$ cat src/rtl/phy_pkg.sv
// Shared types and constants for the serial RX deframer.
// Comma symbol, lock depth, FSM states and lane helpers.
package phy_pkg;

    localparam logic [7:0] COM_SYM    = 8'hBC;
    localparam int         LOCK_COUNT = 4;
    localparam int         LANE_W     = 2;

    typedef enum logic [1:0] {
        SEARCH = 2'd0,
        ALIGN  = 2'd1,
        ACTIVE = 2'd2
    } rx_state_e;

    typedef logic [LANE_W-1:0] lane_idx_t;

    typedef struct packed {
        logic       valid;
        logic [7:0] data;
    } lane_byte_t;

    // A comma in a lane slot means "no data": valid low, data zeroed.
    function automatic lane_byte_t lane_byte(input logic       is_com,
                                             input logic [7:0] b);
        lane_byte_t r;
        r.valid = !is_com;
        r.data  = is_com ? 8'h00 : b;
        return r;
    endfunction

endpackage

$ cat src/rtl/rx_shift_aligner.sv
// Bit shifter, byte phase counter and comma comparator.
// The candidate includes the bit arriving this cycle.
module rx_shift_aligner
    import phy_pkg::*;
#(
    parameter logic [7:0] COM = COM_SYM
) (
    input  logic       clk,
    input  logic       reset,
    input  logic       data_in,
    input  logic       clr,
    output logic [7:0] candidate,
    output logic       byte_strobe,
    output logic       com_hit
);

    logic [7:0] shift_q;
    logic [2:0] bit_cnt_q;

    assign candidate   = {shift_q[6:0], data_in};
    assign com_hit     = (candidate == COM);
    assign byte_strobe = (bit_cnt_q == 3'd7);

    // Shift the serial stream in, MSB first.
    always_ff @(posedge clk) begin
        if (!reset) begin
            shift_q <= 8'h00;
        end else begin
            shift_q <= candidate;
        end
    end

    // Byte phase: held at 0 while searching, free-runs mod 8 otherwise.
    always_ff @(posedge clk) begin
        if (!reset || clr) begin
            bit_cnt_q <= 3'd0;
        end else begin
            bit_cnt_q <= bit_cnt_q + 3'd1;
        end
    end

endmodule

$ cat src/rtl/phy_rx_deframer.sv
// Comma-aligned serial deframer: locks on repeated commas,
// then demuxes bytes into four lanes updated once per frame.
module phy_rx_deframer
    import phy_pkg::*;
#(
    parameter logic [7:0] COM        = COM_SYM,
    parameter int         LOCK_COUNT = phy_pkg::LOCK_COUNT
) (
    input  logic       clk,
    input  logic       reset,
    input  logic       data_in,
    output logic [7:0] Out0,
    output logic [7:0] Out1,
    output logic [7:0] Out2,
    output logic [7:0] Out3,
    output logic       valid0,
    output logic       valid1,
    output logic       valid2,
    output logic       valid3,
    output logic       active
);

    localparam int CW = $clog2(LOCK_COUNT + 1);

    rx_state_e  state_q;
    logic [CW-1:0] com_cnt_q;
    logic [CW-1:0] com_nxt;
    lane_idx_t  lane_q;
    lane_byte_t pend0_q;
    lane_byte_t pend1_q;
    lane_byte_t pend2_q;
    lane_byte_t cur;

    logic [7:0] candidate;
    logic       byte_strobe;
    logic       com_hit;

    rx_shift_aligner #(
        .COM (COM)
    ) u_aligner (
        .clk         (clk),
        .reset       (reset),
        .data_in     (data_in),
        .clr         (state_q == SEARCH),
        .candidate   (candidate),
        .byte_strobe (byte_strobe),
        .com_hit     (com_hit)
    );

    assign com_nxt = com_cnt_q + 1'b1;
    assign cur     = lane_byte(com_hit, candidate);

    // Lock FSM, lane demux and registered frame outputs.
    always_ff @(posedge clk) begin
        if (!reset) begin
            state_q   <= SEARCH;
            com_cnt_q <= '0;
            lane_q    <= '0;
            pend0_q   <= '0;
            pend1_q   <= '0;
            pend2_q   <= '0;
            Out0      <= 8'h00;
            Out1      <= 8'h00;
            Out2      <= 8'h00;
            Out3      <= 8'h00;
            valid0    <= 1'b0;
            valid1    <= 1'b0;
            valid2    <= 1'b0;
            valid3    <= 1'b0;
            active    <= 1'b0;
        end else begin
            unique case (state_q)
                SEARCH: begin
                    if (com_hit) begin
                        state_q   <= ALIGN;
                        com_cnt_q <= CW'(1);
                    end
                end
                ALIGN: begin
                    if (byte_strobe) begin
                        if (com_hit) begin
                            com_cnt_q <= com_nxt;
                            if (com_nxt == CW'(LOCK_COUNT)) begin
                                state_q <= ACTIVE;
                                active  <= 1'b1;
                                lane_q  <= '0;
                            end
                        end else begin
                            state_q   <= SEARCH;
                            com_cnt_q <= '0;
                        end
                    end
                end
                ACTIVE: begin
                    if (byte_strobe) begin
                        lane_q <= lane_q + 1'b1;
                        unique case (lane_q)
                            2'd0: pend0_q <= cur;
                            2'd1: pend1_q <= cur;
                            2'd2: pend2_q <= cur;
                            2'd3: begin
                                Out0   <= pend0_q.data;
                                Out1   <= pend1_q.data;
                                Out2   <= pend2_q.data;
                                Out3   <= cur.data;
                                valid0 <= pend0_q.valid;
                                valid1 <= pend1_q.valid;
                                valid2 <= pend2_q.valid;
                                valid3 <= cur.valid;
                            end
                            default: ;
                        endcase
                    end
                end
                default: state_q <= SEARCH;
            endcase
        end
    end

endmodule
$ cat config.mk
export PLATFORM = ihp-sg13g2
export DESIGN_NAME = phy_rx_deframer
export DESIGN_NICKNAME = d
export VERILOG_FILES = /design/src/rtl/phy_pkg.sv /design/src/rtl/rx_shift_aligner.sv /design/src/rtl/phy_rx_deframer.sv
export SDC_FILE = /design/constraint.sdc
export NUM_CORES = 1
export LEC_CHECK = 0
export ABC_AREA = 1
export ABC_CLOCK_PERIOD_IN_PS = 1120
export BUFFER_PORTS_ARGS = -buffer_cell sg13g2_buf_1
export CAP_MARGIN = 5
export CORE_MARGIN = 20
export CORE_UTILIZATION = 57
export CTS_BUF_LIST = sg13g2_buf_16
export CTS_CLUSTER_SIZE = 4
export DETAILED_ROUTE_END_ITERATION = 6
export PLACE_DENSITY = 0.81
export SLEW_MARGIN = 40
export SYNTH_ARGS = -nofsm -noshare
export SYNTH_HDL_FRONTEND = slang
export SYNTH_SLANG_ARGS = --single-unit
$ cat constraint.sdc
create_clock -name clk -period 1.12 [get_ports clk]
set_input_delay 0.224 -clock clk [delete_from_list [all_inputs] [get_ports clk]]
set_output_delay 0.224 -clock clk [all_outputs]
set_load 0.02 [all_outputs]
### After elaboration in Yosys (flattened, before gate mapping)

Cells that the tools add are included.

* register bits after elaboration: 81
* output and inout bits: 37
* word-level logic and storage cells: 68

* $add $sub $neg: 3
* equal/unequal tests: 14
* multiplexer cells: 15
* bitwise gates (word level): 1
* reductions and logical operators: 15

Operators by type and width (number)
* $mux 2: 8
* $reduce_and 3->1: 5
* $ne 2x2->1 const B: 5
* $mux 3: 3
* $eq 8x8->1 const B: 1
* $mux 8: 1
* $reduce_and 4->1: 2
* $add 3x1->3 const B: 2
* $eq 2x2->1 const B: 3
* $eq 3x3->1 const B: 2
* $pmux 2 s3: 1
* $pmux 3 s2: 1
* $reduce_and 5->1: 1
* $eq 2x1->1 const B: 2
* $logic_not 2->1: 2
* $pmux 2 s2: 1
* $reduce_bool 2->1: 2
* $ne 3x3->1 const B: 1
* $add 2x1->2 const B: 1
* $logic_not 1->1: 2
* $logic_or 1x1->1: 1
* $not 1->1: 1

### Logic depth before layout (Yosys ltp)

Gate-level depths: netlist of run 1.

* word-level depth: 6
* gate-level depth with buffers: 9
* depth with buffers taken out: 9

### Hierarchy

Synthesis of run 1 repeated with hierarchy kept, for this count alone.

* cell total of the unflattened synthesis: 384
* area total of the unflattened synthesis: 6475.6 um^2

By module, submodules not included
* phy_rx_deframer: instances 1, cells each 340, area an instance 5729.9 um^2, sequential area each 3478.2 um^2
* rx_shift_aligner: instances 1, cells each 44, area an instance 745.7 um^2, sequential area each 489.9 um^2

### Least setup slack after synthesis of run 1

No wires, ideal clock.

* kind: reg2reg
* start: reg u_aligner.bit_cnt_q[0]
* end: reg pend1_q[4] in the netlist's numbering
* library setup time: 124 ps
* data arrival time: 851 ps
* data required time: 996 ps
* path slack: 145 ps
* stages on the path, launching flop included: 8
* buffers on the path: 1
* period minus slack after synthesis: 975 ps
* cells stage by stage: dfrbpq_1 -> nand2_2 -> nor2b_2 -> nand2_2 -> nor3_2 -> buf_8 -> o21ai_1 -> a21oi_1

* word-level cells in the longest chain between the ends: 2

Ends and longest elaborated chain
* start: declaration: RTL line rx_shift_aligner.sv:18 `logic [2:0] bit_cnt_q;`
* start signal: assignment: RTL line rx_shift_aligner.sv:38 `bit_cnt_q <= bit_cnt_q + 3'd1;`
* $eq 3x3->1: RTL line rx_shift_aligner.sv:22 `assign byte_strobe = (bit_cnt_q == 3'd7);`
* $reduce_and 3->1 (no source line)
* end signal: assignment: RTL line phy_rx_deframer.sv:99 `2'd1: pend1_q <= cur;`
* end: declaration: RTL line phy_rx_deframer.sv:30 `lane_byte_t pend1_q;`

Every way passes these cells.
A chain may end at the register's enable or synchronous reset.

### Worst setup path after layout of run 1

* start: reg u_aligner.shift_q[4]
* end: reg active

* word-level cells in the longest chain between the ends: 2

Ends and longest elaborated chain
* start: declaration: RTL line rx_shift_aligner.sv:17 `logic [7:0] shift_q;`
* start signal: assignment: RTL line rx_shift_aligner.sv:29 `shift_q <= candidate;`
* $eq 8x8->1: RTL line rx_shift_aligner.sv:21 `assign com_hit = (candidate == COM);`
* $reduce_and 4->1 (no source line)
* end signal: assignment: RTL line phy_rx_deframer.sv:70 `active <= 1'b0;`
* end signal: assignment: RTL line phy_rx_deframer.sv:85 `active <= 1'b1;`
* end: declaration: RTL line phy_rx_deframer.sv:20 `output logic active`

Every way passes these cells.

==> PnR_summary.wiki, run 1 <==
{| class="wikitable"
! Metric !! Value
|-
| Outcome || complete, but fails checks
|-
| Violated checks || max-fanout violations, negative setup slack
|-
| Routed Wire Length || 13.95 mm
|-
| Clock root buffer || buf_16
|-
| Growth of design area from synthesis to finish || 38.12%
|-
| Static Leak || around 200 nW
|-
| Die area || 21310 um^2
|-
| Number of global-route vias before repair || around 2900
|-
| Num Clock Sinks || ~80
|-
| PwrDens || 825.5 nW/um^2
|-
| Placeable Area || between 10000 and 15000 um^2
|-
| First-pass GRT wire length || 19.07 mm
|-
| Final instance area || about 9000 um^2
|-
| Antenna diode count || 0
|-
| Number of antenna violations at the first check in global routing || 0
|-
| Unique masters post-synth || 23
|-
| Top achievable clock speed || 830.3 MHz
|-
| Floorplan row count || 27
|-
| Count of cell instances traversed by the critical path || 8
|-
| Worst clock skew || 0.005829 ns
|-
| Worst Path Buf+Inv || 2
|-
| Ys Warns || 1
|-
| Mapped Area || 6401 um^2
|-
| TritonRoute pass-1 iters || 4
|-
| Critical Path Fanout Max || 4
|-
| H-tree levels || 4
|-
| Utilization of the core after routing || 0.8204
|-
| Clock period minus final worst setup slack || 1.204 ns
|-
| Final setup vio count || 6
|-
| Sequential-to-total area share from yosys stat || 0.6199
|-
| Count of boundary I/O pins || 40
|-
| Reg2reg path depth || 8
|-
| # placed instances || between 500 and 600
|-
| Capturing element type of the critical path || register
|-
| Share of the cycle needed by the critical path after routing || 1.075
|-
| Hold crit path type || in2reg
|-
| Total of flip-flops plus latches after synthesis || 81
|-
| Endpoint arrival time on the critical path || ~1.3 ns
|-
| Share of final-layout standard cells stronger than drive strength 1 || 0.1523
|-
| Startpoint kind of the worst setup timing path || register
|-
| Horiz. Die Dim || approximately 150 um
|-
| Clock tree from TritonCTS || built
|-
| Num CTS Buffers || 17
|-
| Tap Count || 0
|-
| Placed Instance Area || between 7000 and 8000 um^2
|-
| Worst Setup Slack, final || -0.08442 ns
|-
| Reg2reg end || active
|-
| Maximum number of pins on one net before global-route repair || 17
|-
| Crit path max-delay family || simple AND/OR/NAND/NOR gates
|-
| Critical setup path kind || reg2reg
|-
| Peak supply drop || 7.648 mV
|-
| End point of the critical path || active
|-
| Peak per-stage delay on the critical path || 0.23 ns
|-
| Total vias in the final route || 3229
|-
| Global routing usage summed across all routing layers || 0.08028
|-
| Number of slew-limit violations in the final report || 0
|-
| Vias per cell || between 5 and 6
|-
| Routed wire length per instance || 24.99 um
|-
| Number of standard cells in the layout, taps in and fillers out || between 500 and 600
|-
| Half-perimeter wire length after detailed placement || 8.359 mm
|-
| Max-slew headroom at the worst pin || 0.9047
|-
| Critical R2R Launch || u_aligner.shift_q[4]
|-
| Total chip power || 7.298 mW
|-
| Initial cell density of the core || 0.5939
|-
| Post-route antenna net violation count || 0
|-
| Count of buffers from port buffering || 39
|-
| Vert. Die Dim || 146.0 um
|-
| Worst endpoint required time || 1.20 ns
|-
| Register clock-pin slew on the reported worst setup and hold paths || 0.03 ns
|-
| RSZ-0062 raised after global routing || true
|-
| Detailed Route Iter0 Violations || around 270
|-
| DRC Markers || 0
|-
| Placer Congestion || 0.4801
|-
| Pins over their fanout limit || 1
|-
| Grt ovf || 0
|-
| Crit path from || u_aligner.shift_q[4]
|-
| Buffer depth of the longest clock path || 2
|-
| Reg-to-reg slack, setup || -0.08 ns
|-
| # hold bufs at CTS || 0
|-
| Cell count after synthesis || roughly 370
|-
| Hold Violations, Final || 0
|-
| Count of maximum capacitance violations || 0
|-
| Mean Syn Cell Area || 17.44 um^2
|-
| Slew of the pin with the lowest slew margin || 0.2389 ns
|-
| Clock Latency Late Sink || 0.21 ns
|-
| Standard cell with the maximum stage delay on the critical path || dfrbpq_1
|-
| Final net count || 548
|-
| Cell-by-cell trace of the critical path || nand2_1, nor2_2, nand2_2, buf_1, buf_1, nor2_1, a21oi_1, nor2_1
|}
==> cells in the mapped netlist (all sizes together) <==
| cell | instances | area [um^2] |
|---|---|---|
| inv | 55 | 312.1 |
| nor2b | 5 | 48.99 |
| nand3 | 6 | 54.43 |
| a21oi | 68 | 616.9 |
| xnor2 | 1 | 14.52 |
| nor2 | 26 | 196.0 |
| tiehi | 1 | 7.258 |
| nand2b | 1 | 9.072 |
| nand2 | 34 | 257.6 |
| buf | 19 | 261.3 |
| nor3 | 7 | 78.02 |
| o21ai | 62 | 562.5 |
| xor2 | 1 | 14.52 |
| dfrbpq | 81 | 3968 |
==> power by group <==
part	switching, mW	internal, mW
Clock	1.00	2.23
Sequential	0.00350	3.93
Combinational	0.0906	0.0454
Total	1.10	6.20
==> final cells by class <==
cell class                      count  area [um^2]
Clock buffer                       17        771.1
Clock inverter                     15        81.65
Fill cell                         365         1936
Inverter                           55        330.2
Multi-Input combinational cell    211         1932
Sequential cell                    81         3974
Tie cell                           81        587.9
Timing Repair Buffer               98         1165
==> worst min-delay path: stages <==
cell and delay [ns]:
buf_1 0.07, buf_1 0.08, nand2_1 0.03, inv_1 0.03
==> kinds of logic (layout without fill, tap and decap cells) <==
family | Yosys count | in the layout | synth area share
flip-flops | 81 | 81 | 0.6199
AND/OR/NAND/NOR | 79 | 79 | 0.1006
AO/OA/AOI/OAI | 130 | 130 | 0.1842
XOR/XNOR | 2 | 2 | 0.004535
buffers and inverters | 74 | 185 | 0.08957
other | 1 | 81 | 0.001134
==> flip-flops by register name, summed over array words and instances (netlist names), 3 cells and up <==
name	cells
pend2_q	9
Out2	8
Out0	8
u_aligner.bit_cnt_q	3
com_cnt_q	3
u_aligner.shift_q	7
pend0_q	9
pend1_q	9
Out3	8
Out1	8
==> layout by cell type (no fill, tap or decap) <==
| cell | n |
|---|---|
| nor2_1 | 20 |
| nand3_1 | 6 |
| inv_8 | 1 |
| nor2b_2 | 4 |
| buf_16 | 19 |
| o21ai_1 | 62 |
| inv_1 | 65 |
| xnor2_1 | 1 |
| inv_2 | 1 |
| xor2_1 | 1 |
| buf_1 | 64 |
| nor2_2 | 6 |
| buf_8 | 22 |
| nand2b_2 | 1 |
| nand2_2 | 7 |
| nor3_2 | 3 |
| a21oi_2 | 5 |
| nor2b_1 | 1 |
| nor3_1 | 4 |
| nand2_1 | 27 |
| dfrbpq_2 | 3 |
| tiehi | 81 |
| a21oi_1 | 63 |
| inv_4 | 3 |
| dfrbpq_1 | 78 |
| buf_2 | 10 |
==> metal layers <==
layer | GRT usage | routed length (um)
Metal5 | 0 | 0
Metal4 | 0.0006492 | 938
Metal3 | 0.1062 | 4967
Metal2 | 0.2303 | 8039
==> worst min path at each step <==
stage               slack, ns  cells after the start                 start                    to
floorplan                0.25                      2  u_aligner.shift_q[4]  u_aligner.shift_q[5]
global placement         0.26                      2  u_aligner.shift_q[1]  u_aligner.shift_q[2]
detailed placement       0.27                      2  u_aligner.shift_q[2]  u_aligner.shift_q[3]
CTS                      0.23                      4               data_in  u_aligner.shift_q[0]
global route             0.24                      4               data_in  u_aligner.shift_q[0]
finish                   0.25                      4               data_in  u_aligner.shift_q[0]
==> repair_timing <==
action / 4_1_cts / 5_1_grt
pin swaps: 1 / 11
resized for setup: 16 / 50
endpoints found under the hold margin: 0 / 0
gates cloned: 0 / 0
endpoints found under the setup margin: 41 / 56
setup buffers: 1 / 10
==> through the flow <==
step | TNS, ns | hold slack, ns | worst slack, ns
global placement | -0.1689 | 0.2646 | -0.02444
floorplan | 0 | 0.2540 | 0.1454
finish | -0.2515 | 0.2481 | -0.08442
global route | -1.101 | 0.2418 | -0.1162
detailed placement | -1.091 | 0.2707 | -0.06874
CTS | 0 | 0.2274 | 0.00008993
No activity file was read; power rests on OpenSTA's default activity.
==> run 2, diff against run 1 <==
--- a/config.mk
+++ b/config.mk
@@ -10,11 +10,11 @@
 export BUFFER_PORTS_ARGS = -buffer_cell sg13g2_buf_1
 export CAP_MARGIN = 5
 export CORE_MARGIN = 20
-export CORE_UTILIZATION = 57
+export CORE_UTILIZATION = 50
 export CTS_BUF_LIST = sg13g2_buf_16
 export CTS_CLUSTER_SIZE = 4
 export DETAILED_ROUTE_END_ITERATION = 6
-export PLACE_DENSITY = 0.81
+export PLACE_DENSITY = 0.72
 export SLEW_MARGIN = 40
 export SYNTH_ARGS = -nofsm -noshare
 export SYNTH_HDL_FRONTEND = slang
==> PnR_summary.wiki, run 2 (synthesized netlist as in run 1, its figures left out) <==
{| class="wikitable"
! Metric !! Value
|-
| Outcome || complete, but fails checks (unchanged)
|-
| Violated checks || max-fanout violations (was max-fanout violations, negative setup slack)
|-
| Total vias in the final route || 2814 (was 3229)
|-
| Placeable Area || 12370 um^2 (was 10780 um^2)
|-
| Clock root buffer || buf_16 (unchanged)
|-
| Growth of design area from synthesis to finish || 31.94% (was 38.12%)
|-
| DR WL Metal4 || 279 um (was 938 um)
|-
| Most common cell after layout, fill and taps aside || tiehi (unchanged)
|-
| Clock tree from TritonCTS || built (unchanged)
|-
| Registers with the most flip-flops || pend0_q (9), pend1_q (9), pend2_q (9) (unchanged)
|-
| Routed wire length per instance || 20.31 um (was 24.99 um)
|-
| Routed Wire Length || 11.27 mm (was 13.95 mm)
|-
| Total chip power || 7.211 mW (was 7.298 mW)
|-
| Slew of the pin with the lowest slew margin || 0.2272 ns (was 0.2389 ns)
|-
| Detailed Route Iter0 Violations || 178 (was 268)
|-
| Critical R2R Launch || state_q[1] (was u_aligner.shift_q[4])
|-
| Clock Latency Late Sink || 0.22 ns (was 0.21 ns)
|-
| Peak supply drop || 12.86 mV (was 7.648 mV)
|-
| Vert. Die Dim || 153.1 um (was 146.0 um)
|-
| Switching portion of total power || 0.1440 (was 0.1505)
|-
| Portion of total power attributed to combinational logic || 0.013 (was 0.019)
|-
| Crit path from || state_q[1] (was u_aligner.shift_q[4])
|-
| Hold crit path type || in2reg (unchanged)
|-
| Half-perimeter wire length after detailed placement || 8.545 mm (was 8.359 mm)
|-
| First-pass GRT wire length || 17.95 mm (was 19.07 mm)
|-
| Endpoint arrival time on the critical path || 1.17 ns (was 1.29 ns)
|-
| Number of standard cells in the layout, taps in and fillers out || 555 (was 558)
|-
| Share of the cycle needed by the critical path after routing || 0.9744 (was 1.075)
|-
| Number of antenna violations at the first check in global routing || 0 (unchanged)
|-
| Count of buffers from port buffering || 39 (unchanged)
|-
| Placed Instance Area || 7468 um^2 (was 7550 um^2)
|-
| Number of global-route vias before repair || 2915 (was 2927)
|-
| Num Clock Sinks || 81 (unchanged)
|-
| Share of final-layout standard cells stronger than drive strength 1 || 0.09730 (was 0.1523)
|-
| # placed instances || 518 (was 515)
|-
| Hold Violations, Final || 0 (unchanged)
|-
| Power share of the sequential group || 0.545 (was 0.538)
|-
| Die area || 23450 um^2 (was 21310 um^2)
|-
| Final net count || 545 (was 548)
|-
| Pins over their fanout limit || 1 (unchanged)
|-
| Capturing element type of the critical path || register (unchanged)
|-
| Commonest cells after routing, fill and taps aside || 81 x tiehi, 78 x dfrbpq_1, 76 x buf_1, 67 x inv_1, 67 x a21oi_1 (was 81 x tiehi, 78 x dfrbpq_1, 65 x inv_1, 64 x buf_1, 63 x a21oi_1)
|-
| Tap Count || 0 (unchanged)
|-
| Worst endpoint required time || 1.20 ns (about the same)
|-
| Maximum number of pins on one net before global-route repair || 17 (unchanged)
|-
| Top achievable clock speed || 916.3 MHz (was 830.3 MHz)
|-
| Net switching power || 1.038 mW (was 1.098 mW)
|-
| Floorplan row count || 29 (was 27)
|-
| Grt ovf || 0 (unchanged)
|-
| Proportion of power drawn by the clock network || 0.442 (was 0.443)
|-
| Startpoint kind of the worst setup timing path || register (unchanged)
|-
| Horiz. Die Dim || 153.1 um (was 146.0 um)
|-
| Post-route antenna net violation count || 0 (unchanged)
|-
| Detailed-routing wirelength on Metal2 || 6.466 mm (was 8.039 mm)
|-
| Count of maximum capacitance violations || 0 (unchanged)
|-
| Internal power of the cells || 6.172 mW (was 6.200 mW)
|-
| Buffer depth of the longest clock path || 2 (unchanged)
|-
| Placer Congestion || 0.4911 (was 0.4801)
|-
| RSZ-0062 raised after global routing || true (unchanged)
|-
| PwrDens || 853.7 nW/um^2 (was 825.5 nW/um^2)
|-
| Critical setup path kind || reg2reg (unchanged)
|-
| DRC Markers || 0 (unchanged)
|-
| Number of slew-limit violations in the final report || 0 (unchanged)
|-
| Final setup vio count || 0 (was 6)
|-
| Initial cell density of the core || 0.5177 (was 0.5939)
|-
| Clock period minus final worst setup slack || 1.091 ns (was 1.204 ns)
|-
| Num CTS Buffers || 17 (unchanged)
|-
| Global routing usage summed across all routing layers || 0.06798 (was 0.08028)
|-
| Routed wl Metal3 || 4.526 mm (was 4.967 mm)
|-
| Worst clock skew || 0.01335 ns (was 0.005829 ns)
|-
| Antenna diode count || 0 (unchanged)
|-
| TritonRoute pass-1 iters || 4 (unchanged)
|-
| Post-place setup slack || -0.03348 ns (was -0.06874 ns)
|-
| Worst hold path startpoint || data_in (unchanged)
|-
| H-tree levels || 4 (unchanged)
|-
| Critical Path Fanout Max || 6 (was 4)
|-
| Final instance area || 8446 um^2 (was 8842 um^2)
|-
| Count of boundary I/O pins || 40 (unchanged)
|-
| Vias per cell || 5.070 (was 5.787)
|-
| Max-slew headroom at the worst pin || 0.9094 (was 0.9047)
|-
| Worst Setup Slack, final || 0.02862 ns (was -0.08442 ns)
|-
| Register clock-pin slew on the reported worst setup and hold paths || 0.02 ns (was 0.03 ns)
|-
| Static Leak || 298.8 nW (was 200.2 nW)
|}
## run 2: changes by cell type in the layout (fill, tap and decap cells not counted), moves of 2 or more
cell	delta
a21oi_1	+4
a21oi_2	-4
buf_1	+12
buf_16	-2
buf_2	-2
buf_4	+4
buf_8	-15
inv_1	+2
nand2_1	+3
nand2_2	-3
nor2_1	+2
nor2_2	-2
nor2b_1	+3
nor2b_2	-3
## run 2: layout make-up
| cell class | instances | area (um^2) |
|---|---|---|
| clock buffer | 17 | 771.1 |
| sequential | 81 | 3974 |
| fill | 588 | 3919 |
| timing repair buffer | 95 | 847.3 |
| inverter | 55 | 315.7 |
| tie | 81 | 587.9 |
| clock inverter | 15 | 81.65 |
| multi-input combinational | 211 | 1869 |
## run 2: power by group through the flow
stage | Combinational, mW | Sequential, mW | Clock (mW)
finish | 0.0965 | 3.93 | 3.19
global route | 0.111 | 3.93 | 3.33
CTS | 0.0904 | 3.93 | 3.22
detailed placement | 0.0897 | 3.96 | 0
global placement | 0.0895 | 3.96 | 0
floorplan | 0.0643 | 3.96 | 0
## run 2: timing repair
item,4_1_cts,5_1_grt
pin swaps,0,5
gates resized for setup,3,17
endpoints found under the setup margin,12,58
setup buffers,0,5
hold buffers,0,0
## run 2: per-stage QoR
step	util	hold slack, ns	setup TNS [ns]
floorplan	-	0.2540	0
global placement	0.6040	0.2666	0
detailed placement	0.6040	0.2677	-0.1113
CTS	0.6738	0.2274	0
global route	0.6831	0.2325	-0.1788
finish	0.6831	0.2385	0
## run 2: critical path: stages (launching register included)
cell and delay [ns]:
dfrbpq_2 0.20, inv_4 0.04, nor2_2 0.09, nand2_2 0.11
nor2_2 0.13, buf_8 0.11, buf_1 0.08, buf_1 0.07
o21ai_1 0.05, a21oi_1 0.08
## run 2: routing by layer
layer   GRT usage  up-vias  part of all wire
Metal5          0        -                 0
Metal2     0.1858     1214              0.57
Metal1          -     1546                 -
Metal4          0        0             0.025
Metal3    0.09719       54              0.40
## run 2: final timing paths
kind	cells past startpoint	slack, ns	to
min	4	0.24	u_aligner.shift_q[0]
max reg2reg	9	0.03	Out3[4]
max	9	0.03	Out3[4]
min reg2reg	1	0.26	u_aligner.bit_cnt_q[0]
==> run 3, diff against run 2 <==
==> constraint.sdc (replaced) <==
create_clock -name clk -period 1.12 [get_ports clk]
set_input_delay 0.112 -clock clk [delete_from_list [all_inputs] [get_ports clk]]
set_output_delay 0.112 -clock clk [all_outputs]
set_load 0.02 [all_outputs]
==> PnR_summary.wiki, run 3 (synthesized netlist as in run 1, its figures left out) <==
{| class="wikitable"
! Metric !! Value
|-
| Critical Path Fanout Max || 3 (was 6)
|-
| Registers with the most flip-flops || pend0_q (9), pend1_q (9), pend2_q (9) (unchanged)
|-
| Placeable Area || 12370 um^2 (unchanged)
|-
| Final instance area || 8627 um^2 (was 8446 um^2)
|-
| Violated checks || max-fanout violations (unchanged)
|-
| Hold Violations, Final || 0 (unchanged)
|-
| Pins over their fanout limit || 1 (unchanged)
|-
| Startpoint kind of the worst setup timing path || register (unchanged)
|-
| TritonRoute pass-1 iters || 4 (unchanged)
|-
| Global routing usage summed across all routing layers || 0.06718 (was 0.06798)
|-
| Number of antenna violations at the first check in global routing || 0 (unchanged)
|-
| Count of boundary I/O pins || 40 (unchanged)
|-
| Placed Instance Area || 7468 um^2 (unchanged)
|-
| Routed wire length per instance || 20.02 um (was 20.31 um)
|-
| First-pass GRT wire length || 17.83 mm (was 17.95 mm)
|-
| Clock root buffer || buf_16 (unchanged)
|-
| Slew of the pin with the lowest slew margin || 0.1935 ns (was 0.2272 ns)
|-
| Tap Count || 0 (unchanged)
|-
| RSZ-0062 raised after global routing || true (unchanged)
|-
| Die area || 23450 um^2 (unchanged)
|-
| Sum of negative setup slack || 0 ns (unchanged)
|-
| Max-slew headroom at the worst pin || 0.9228 (was 0.9094)
|-
| Register clock-pin slew on the reported worst setup and hold paths || 0.02 ns (about the same)
|-
| Vert. Die Dim || 153.1 um (unchanged)
|-
| Grt ovf || 0 (unchanged)
|-
| H-tree levels || 4 (unchanged)
|-
| Metal2 usage in global routing || 0.1801 (was 0.1858)
|-
| Count of buffers from port buffering || 39 (unchanged)
|-
| PwrDens || 835.2 nW/um^2 (was 853.7 nW/um^2)
|-
| Maximum number of pins on one net before global-route repair || 17 (unchanged)
|-
| Worst endpoint required time || 1.20 ns (about the same)
|-
| Metal4 GRT Util || 0 (unchanged)
|-
| Number of inserted filler cells in the final layout || 548 (was 588)
|-
| Half-perimeter wire length after detailed placement || 8.274 mm (was 8.545 mm)
|-
| Vias per cell || 5.053 (was 5.070)
|-
| Horiz. Die Dim || 153.1 um (unchanged)
|-
| Post-route antenna net violation count || 0 (unchanged)
|-
| Final setup vio count || 0 (unchanged)
|-
| Floorplan row count || 29 (unchanged)
|-
| Global Route Metal3 Usage || 0.09867 (was 0.09719)
|-
| Growth of design area from synthesis to finish || 34.78% (was 31.94%)
|-
| # hold bufs at CTS || 0 (unchanged)
|-
| Smallest hold slack || 0.07593 ns (was 0.2385 ns)
|-
| Total vias in the final route || 2860 (was 2814)
|-
| Routed Wire Length || 11.33 mm (was 11.27 mm)
|-
| Clock Latency Late Sink || 0.22 ns (about the same)
|-
| Detailed Route Iter0 Violations || 121 (was 178)
|-
| Buffer depth of the longest clock path || 2 (unchanged)
|-
| Share of final-layout standard cells stronger than drive strength 1 || 0.1131 (was 0.09730)
|-
| Final net count || 556 (was 545)
|-
| Worst clock skew || 0.01053 ns (was 0.01335 ns)
|-
| Top achievable clock speed || 899.9 MHz (was 916.3 MHz)
|-
| Clock period minus final worst setup slack || 1.111 ns (was 1.091 ns)
|-
| Placer Congestion || 0.4931 (was 0.4911)
|-
| DRC Markers || 0 (unchanged)
|-
| Commonest cells after routing, fill and taps aside || 81 x tiehi, 81 x buf_1, 79 x dfrbpq_1, 67 x inv_1, 67 x a21oi_1 (was 81 x tiehi, 78 x dfrbpq_1, 76 x buf_1, 67 x inv_1, 67 x a21oi_1)
|-
| Outcome || complete, but fails checks (unchanged)
|-
| Static Leak || 294.9 nW (was 298.8 nW)
|-
| Clock tree from TritonCTS || built (unchanged)
|-
| Count of maximum capacitance violations || 0 (unchanged)
|-
| Number of slew-limit violations in the final report || 0 (unchanged)
|-
| Num CTS Buffers || 17 (unchanged)
|-
| Num Clock Sinks || 81 (unchanged)
|-
| Share of the cycle needed by the critical path after routing || 0.9922 (was 0.9744)
|-
| Number of global-route vias before repair || 2871 (was 2915)
|-
| Gr busiest metal || Metal2 (unchanged)
|-
| Capturing element type of the critical path || register (unchanged)
|-
| Critical setup path kind || reg2reg (unchanged)
|-
| Initial cell density of the core || 0.5177 (unchanged)
|-
| Hold crit path type || in2reg (unchanged)
|-
| Antenna diode count || 0 (unchanged)
|-
| Peak supply drop || 16.89 mV (was 12.86 mV)
|-
| Total chip power || 7.206 mW (was 7.211 mW)
|-
| Endpoint arrival time on the critical path || 1.19 ns (was 1.17 ns)
|}
## run 3: through the flow
stage,setup slack (ns),utilization,std cells
after floorplan,0.1454,-,447
after detailed placement,0.01021,0.6040,516
after global placement,0.01989,0.6040,516
after global routing,-0.07407,0.6977,566
final,0.008784,0.6977,566
after CTS,0.0002721,0.6738,548
## run 3: final cells by class
class | instances | area (um^2) | share of cell area
clock buffer | 17 | 771.1 | 0.08938
timing repair buffer | 106 | 1011 | 0.1171
inverter | 55 | 315.7 | 0.03659
sequential | 81 | 3972 | 0.4604
clock inverter | 15 | 81.65 | 0.009464
multi-input combinational | 211 | 1889 | 0.2189
tie | 81 | 587.9 | 0.06814
## run 3: worst max-delay path: stages (launching register included)
cell,delay [ns]
dfrbpq_2,0.19
nand2_2,0.07
buf_1,0.09
buf_1,0.07
buf_1,0.07
buf_1,0.06
buf_1,0.07
buf_1,0.07
buf_1,0.06
buf_1,0.06
inv_1,0.04
nor2_1,0.03
nor3_1,0.09
## run 3: path summary, 6_finish.rpt
check / from / endpoint / slack [ns] / depth (start not counted)
setup / recovery: u_aligner.bit_cnt_q[0] / u_aligner.bit_cnt_q[2] / 0.009 / 12
hold / removal: data_in / u_aligner.shift_q[0] / 0.08 / 3
setup reg to reg: u_aligner.bit_cnt_q[0] / u_aligner.bit_cnt_q[2] / 0.009 / 12
hold reg to reg: u_aligner.bit_cnt_q[0] / u_aligner.bit_cnt_q[0] / 0.27 / 1
## run 3: repair_timing
| item | in CTS | in global routing |
|---|---|---|
| gates resized for setup | 2 | 31 |
| setup buffers | 0 | 18 |
| setup endpoints to repair | 1 | 60 |
| pin swaps | 0 | 6 |
## run 3: power breakdown
group	internal [mW]	switching (mW)	total [mW]
clock	2.23	0.951	3.18
sequential	3.93	0.00242	3.93
combinational	0.0222	0.0776	0.0998
## run 3: metal layers
metal / share of wire / vias up / routed length [um]
Metal1: - / 1573 / -
Metal2: 0.58 / 1255 / 6581
Metal3: 0.41 / 32 / 4620
Metal4: 0.012 / 0 / 131
Metal5: 0 / - / 0
